## src/rtl/serial_magnitude_comparator.sv

```systemverilog
// serial_magnitude_comparator
// Multi-cycle WIDTH-bit magnitude comparator. Operands are walked MSB-first,
// DIGIT bits per clock, and the walk stops at the first chunk that differs.
// A start/done handshake lets slow sequencing logic use it without a wide
// combinational compare path. Signed operands are handled by flipping the
// sign bit at latch time (offset binary), so the datapath is purely unsigned.

module serial_magnitude_comparator #(
  parameter int WIDTH  = 8,
  parameter int DIGIT  = 2,
  parameter int SIGNED = 0
) (
  input  logic             clk,
  input  logic             rst,
  input  logic             start,
  input  logic [WIDTH-1:0] a,
  input  logic [WIDTH-1:0] b,
  output logic             busy,
  output logic             done,
  output logic             gt,
  output logic             eq,
  output logic             lt
);

  localparam int N  = WIDTH / DIGIT;
  localparam int CW = $clog2(N + 1);

  // Flipping the MSB maps two's complement onto offset binary, which orders
  // the same way under an unsigned compare.
  localparam logic [WIDTH-1:0] MSB_MASK =
    (SIGNED != 0) ? {1'b1, {(WIDTH-1){1'b0}}} : '0;

  typedef enum logic {IDLE, RUN} state_t;

  state_t           state;
  logic [WIDTH-1:0] sh_a;
  logic [WIDTH-1:0] sh_b;
  logic [CW-1:0]    count;
  logic [DIGIT-1:0] chunk_a;
  logic [DIGIT-1:0] chunk_b;

  // The chunk under test is always the top DIGIT bits of each shift register.
  assign chunk_a = sh_a[WIDTH-1 -: DIGIT];
  assign chunk_b = sh_b[WIDTH-1 -: DIGIT];

  // Control FSM with registered handshake and result flags. Flags only change
  // on completion, so they hold the last result while a new compare runs.
  always_ff @(posedge clk or posedge rst) begin
    if (rst) begin
      state <= IDLE;
      sh_a  <= '0;
      sh_b  <= '0;
      count <= '0;
      busy  <= 1'b0;
      done  <= 1'b0;
      gt    <= 1'b0;
      eq    <= 1'b0;
      lt    <= 1'b0;
    end else begin
      done <= 1'b0;
      case (state)
        IDLE: begin
          if (start) begin
            sh_a  <= a ^ MSB_MASK;
            sh_b  <= b ^ MSB_MASK;
            count <= CW'(N);
            busy  <= 1'b1;
            state <= RUN;
          end
        end
        RUN: begin
          if (chunk_a != chunk_b) begin
            gt    <= (chunk_a > chunk_b);
            lt    <= (chunk_a < chunk_b);
            eq    <= 1'b0;
            done  <= 1'b1;
            busy  <= 1'b0;
            state <= IDLE;
          end else if (count > CW'(1)) begin
            sh_a  <= sh_a << DIGIT;
            sh_b  <= sh_b << DIGIT;
            count <= count - CW'(1);
          end else begin
            gt    <= 1'b0;
            lt    <= 1'b0;
            eq    <= 1'b1;
            done  <= 1'b1;
            busy  <= 1'b0;
            state <= IDLE;
          end
        end
        default: state <= IDLE;
      endcase
    end
  end

endmodule

```

## config.mk

```make
export PLATFORM = asap7
export DESIGN_NAME = serial_magnitude_comparator
export DESIGN_NICKNAME = d
export VERILOG_FILES = /design/src/rtl/serial_magnitude_comparator.sv
export SDC_FILE = /design/constraint.sdc
export NUM_CORES = 1
export LEC_CHECK = 0
export BUFFER_PORTS_ARGS = -buffer_cell BUFx2_ASAP7_75t_R
export CORE_UTILIZATION = 35
export CORNER = BC
export DETAILED_ROUTE_END_ITERATION = 7
export GPL_TIMING_DRIVEN = 0
export MAX_ROUTING_LAYER = M5
export SYNTH_ARGS = -nofsm -noshare
export SYNTH_HDL_FRONTEND = slang
export SYNTH_SLANG_ARGS = --single-unit
```

## constraint.sdc

```tcl
# times in ps, capacitances in fF
create_clock -name clk -period 220 [get_ports clk]
set_clock_uncertainty 15 [all_clocks]
set_input_delay 11 -clock clk [delete_from_list [all_inputs] [get_ports clk]]
set_output_delay 11 -clock clk [all_outputs]
set_load 2 [all_outputs]
```

==> reports/metrics.yaml, run 1 <==
final_layout:
  n_antenna_cell: 0
  layout.cells.most_common_list: "BUFx2, DFFASRHQNx1, TIEHIx1"
  fin_area_um2: 29.1
  syn_to_final_growth_pct: 35.3
  layout-drive-gt1-share: 0.398
  nets: 256
  final_common_cell: "BUFx2"
  fill_cells: 352
  instances_no_fill: 292
timing:
  fin_crit_sh: 0.962
  finalHoldViolations: 0
  rsz0062_at_grt: "no"
  tightestPinTransition_ps: 158
  fin_setup_tns_ps: 0
  drv_slew: 0
  fin_crit_ps: 212
  max_freq_mhz: 4720
  setup_viol: 0
  slew_headroom: 0.507
synthesis:
  yosys_register_bits: 25
  synth_adder_area_share: 0
  synth-xor-area-share: 0.0231
  async_reset_ff_frac: 1.00
  synth_area_per_cell_um2: 0.146
  synth_compound_area_frac: 0.289
  ys_seq_area_frac: 0.441
  synth_flop_cell: "DFFASRHQNx1"
  synthSimpleGateAreaFrac: 0.174
  yosys_warnings: 1
  synth_comb_area_leader: "compound AO/OA/AOI/OAI gates"
  netlist_area_um2: 21.5
  synth_cells: 147
  yosysUniqueCellTypes: 29
placed_design:
  placed_area_um2: 25.8
  dp_hpwl_um: 294
  io_buffers: 23
  placedCellCount: 250
  routabilityCongestion: 0.520
cts:
  clockBufferDepth: 2
  cts_buffers: 3
  clk_transition_reported_paths_ps: 33
  clock_latency_ps: 37
  clock_sinks: 25
  root_buffer: "BUFx2"
  cts_tree: "done"
  htree_levels: 1
route:
  drt-pass1-iter-count: 2
  wl_per_cell_um: 1.46
  wl_m2_um: 182
  vias_per_cell: 5.55
  routed-wl-m4_um: 23
  wl_um: 426
  postRouteAntennaNets: 0
  drt_iter0_markers: 37
  vias: 1621
  routed-wl-m3_um: 205
  drc: 0
floorplan:
  coreArea_um2: 58.8
  die_width_um: 9.83
  die_y_um: 9.83
  io_pins: 24
  start_util: 0.365
  std_cell_rows: 28
  dieArea_um2: 96.7
worst_setup_path:
  slowest_delay_ps: 62
  worst-path-buf-inv: 1
  crit_slowest_cell: "DFFASRHQNx1"
  worst_ep_required_time_ps: 234
  path_cells: "XNOR2x1 -> NAND3x2 -> OA21x2 -> AO32x2 -> BUFx2"
  crit_fanout: 9
  startpoint_type: "flip-flop"
  cp.arrival_ps: 225
  critical-path-top-delay-family: "flip-flops"
  endpoint_kind: "flip-flop"
  criticalPathCategory: "flip-flop to flip-flop"
grt:
  use_m2: 0.134
  top_usage_layer: "M2"
  grt_pass1_wl_um: 717
  grt_max_degree: 26
  track_usage: 0.0735
  grt_pass1_vias: 1556
  grt_util_m3: 0.111
  overflow: 0
  grt_util_m4: 0.0125
pwr:
  leakage_nw: 12.5
  p_per_area_mw_per_mm2: 40700
  ir_drop_uv: 8840
job:
  drv_cap: 0
status:
  status: "finished, final reports clean"
hold_path:
  hold_class: "input port to flip-flop"
## report_power, final
| group | internal (mW) | switching, mW | total, mW | leakage, nW |
|---|---|---|---|---|
| sequential | 0.288 | 0.0900 | 0.378 | 2.88 |
| clock | 0.0497 | 0.0540 | 0.104 | 0.359 |
| combinational | 0.347 | 0.355 | 0.702 | 9.30 |
## area by class of cell
class                           instances  area (um^2)  share of cell area
Multi-Input combinational cell         97         10.4               0.359
Sequential cell                        25         9.48               0.326
Timing Repair Buffer                   61         4.45               0.153
Tap cell                               56         1.63              0.0562
Tie cell                               25         1.09              0.0376
Buffer                                  9        0.846              0.0291
Inverter                               15        0.671              0.0231
Clock buffer                            4        0.452              0.0156
## cells in the mapped netlist (2+ instances only)
library cell / count / area (um^2)
NAND2x1: 14 / 1.22
AO21x1: 19 / 1.66
NOR2x1: 15 / 1.31
DFFASRHQNx1: 25 / 9.48
BUFx2: 6 / 0.437
AO22x1: 6 / 0.787
OR3x1: 3 / 0.262
OA211x2: 3 / 0.350
OA21x2: 3 / 0.306
AOI21x1: 10 / 1.17
BUFx6f: 2 / 0.292
OAI21x1: 3 / 0.350
INVx1: 14 / 0.612
AO22x2: 7 / 1.02
XNOR2x2: 2 / 0.321
AND2x2: 2 / 0.175
## worst reg2reg max path, stage by stage, from the launching register on
cell	delay, ps
DFFASRHQNx1	62
XNOR2x1	33
NAND3x2	33
OA21x2	26
AO32x2	21
BUFx2	13
## per-stage QoR
stage | utilization | hold slack [ps] | total power, mW | worst slack (ps)
floorplan | - | 1.36 | 0.970 | 34.5
detailed placement | 0.439 | 13.2 | 1.06 | 24.6
finish | 0.494 | 3.97 | 1.18 | 8.30
CTS | 0.494 | 3.32 | 1.19 | 9.86
global placement | 0.439 | 13.1 | 1.06 | 23.2
global route | 0.494 | 3.09 | 1.23 | 4.61
## path summary, 6_finish.rpt
check | end | start | slack [ps] | cells past startpoint
worst max-delay path | sh_b[1] | sh_a[7] | 8 | 5
worst min-delay path | sh_a[1] | a[1] | 4 | 5
worst max register to register | sh_b[1] | sh_a[7] | 8 | 5
worst min register to register | busy | busy | 24 | 1
max in group asynchronous | sh_b[4] | rst | 159 | 3
min in group asynchronous | done | rst | 6 | 3
## metal layers
| metal | vias up | share of wire |
|---|---|---|
| M1 | 653 | - |
| M2 | 901 | 0.43 |
| M3 | 51 | 0.48 |
| M4 | 16 | 0.054 |
| M5 | 0 | 0.035 |
| M6 | 0 | 0 |
| M7 | - | 0 |
## cell families after synthesis
group	Yosys count
simple gates	39
buf+inv	24
xor+xnor	3
compound gates	55
other cells	1
flops	25
## timing repair
| action | CTS | global route |
|---|---|---|
| hold endpoints to repair | 44 | 0 |
| setup endpoints to repair | 0 | 0 |
| hold buffers | 38 | 0 |
| setup buffers | 0 | 0 |
| gates resized for setup | 0 | 0 |
## registers in the layout, summed over array words and instances, names as in the netlist
name and count:
busy 1, sh_b 8, count 3, sh_a 8, gt 1, done 1
eq 1, state 1, lt 1
No activity file was read; power rests on OpenSTA's default activity.
==> inputs of run 2 (changes only) <==
- CTS_CLUSTER_SIZE: default -> 40
- MAX_ROUTING_LAYER: M5 -> default
==> reports/metrics.yaml, run 2 (synthesis gave the netlist of run 1 again) <==
placed_design:
  routabilityCongestion: 0.532
  dp_hpwl_um: 294
  io_buffers: 23
  placedCellCount: 250
worst_setup_path:
  startpoint_type: "flip-flop"
  crit_fanout: 9
  reg2reg_slack_ps: 9
  criticalPathCategory: "flip-flop to flip-flop"
  cp.arrival_ps: 225
  r2r-end: "sh_b[1]"
  crit-reg2reg-launch: "sh_a[7]"
  worst_ep_required_time_ps: 234
  endpoint_kind: "flip-flop"
  r2r_cells: 5
floorplan:
  dieArea_um2: 96.7
  io_pins: 24
  std_cell_rows: 28
  start_util: 0.365
  die_y_um: 9.83
  coreArea_um2: 58.8
  die_width_um: 9.83
cts:
  clock_latency_ps: 37
  clockBufferDepth: 2
  htree_levels: 1
  cts_setup_buffers: 0
  clk_transition_reported_paths_ps: 33
  cts_tree: "done"
  root_buffer: "BUFx2"
  clock_sinks: 25
  cts_buffers: 3
final_layout:
  nets: 256
  utilization: 0.494
  layout.cells.most_common_list: "BUFx2, DFFASRHQNx1, TIEHIx1"
  fill_cells: 352
  layout-drive-gt1-share: 0.398
  multi_input_area_um2: 10.4
  instances_no_fill: 292
  syn_to_final_growth_pct: 35.3
  final_common_cell: "BUFx2"
  seqCellArea_um2: 9.48
  largestRegisters: "sh_a x8, sh_b x8, count x3"
  n_antenna_cell: 0
timing:
  tightestPinTransition_ps: 157
  slew_headroom: 0.511
  whs_ps: 3.79
  fin_setup_tns_ps: 0
  fin_crit_sh: 0.958
  drv_slew: 0
  rsz0062_at_grt: "no"
  fin_crit_ps: 211
  max_freq_mhz: 4750
  setup_viol: 0
  finalHoldViolations: 0
route:
  drt-pass1-iter-count: 3
  drt_iter0_markers: 35
  routed-wl-m4_um: 21
  wl_um: 427
  wl_per_cell_um: 1.46
  postRouteAntennaNets: 0
  wl_m2_um: 183
  vias_per_cell: 5.58
  vias: 1629
  routed-wl-m3_um: 204
  drc: 0
grt:
  grt_pass1_wl_um: 715
  grt_pass1_vias: 1565
  track_usage: 0.0564
  grt_max_degree: 26
  overflow: 0
hold_path:
  hold_end: "sh_a[1]"
  hold_path_depth: 5
  min_from: "a[1]"
  hold_class: "input port to flip-flop"
pwr:
  leakage_nw: 12.5
  ir_drop_uv: 8830
  p_per_area_mw_per_mm2: 40700
job:
  drv_cap: 0
status:
  status: "finished, final reports clean"
run 2: final cells by class:
class | instances | share of cell area
clock buffer | 4 | 0.0156
inverter | 15 | 0.0231
tap | 56 | 0.0562
sequential | 25 | 0.326
buffer | 9 | 0.0291
timing repair buffer | 61 | 0.153
multi-input combinational | 97 | 0.359
tie | 25 | 0.0376
run 2: through the flow:
stage / total power [mW] / worst slack, ps / cell area (um^2)
finish: 1.18 / 9.32 / 29.1
global route: 1.23 / 4.61 / 29.1
CTS: 1.19 / 9.92 / 29.1
detailed placement: 1.06 / 24.7 / 25.8
global placement: 1.06 / 23.2 / 25.8
floorplan: 0.970 / 34.5 / 22.5
run 2: critical path: stages (launching register included):
cell         delay (ps)
DFFASRHQNx1          63
XNOR2x1              32
NAND3x2              32
OA21x2               24
AO32x2               21
BUFx2                13
run 2: timing repair:
item | 4_1_cts | 5_1_grt
resized for setup | 0 | 0
endpoints found under the hold margin | 44 | 0
hold buffers | 38 | 0
run 2: per-layer routing:
| layer | share of wire | track usage | vias up |
|---|---|---|---|
| M7 | 0 | 0 | - |
| M6 | 0 | 0 | 0 |
| M5 | 0.040 | 0.0195 | 0 |
| M4 | 0.049 | 0.0112 | 16 |
| M3 | 0.48 | 0.110 | 55 |
| M2 | 0.43 | 0.135 | 905 |
| M1 | - | - | 653 |
run 2: report_power, final:
part	switching (mW)	internal, mW
clock network	0.0543	0.0497
registers	0.0899	0.288
logic	0.354	0.347
total	0.498	0.685
run 2: worst max-delay path by stage:
stage                     slack, ps  cells after the start  startpoint       to
after floorplan                  34                      4     sh_a[7]  sh_b[1]
after global placement           23                      4     sh_a[7]  sh_b[1]
after detailed placement         25                      4     sh_a[7]  sh_b[1]
after CTS                        10                      5     sh_a[7]  sh_b[1]
after global routing              5                      5     sh_a[7]  sh_b[1]
final                             9                      5     sh_a[7]  sh_b[1]
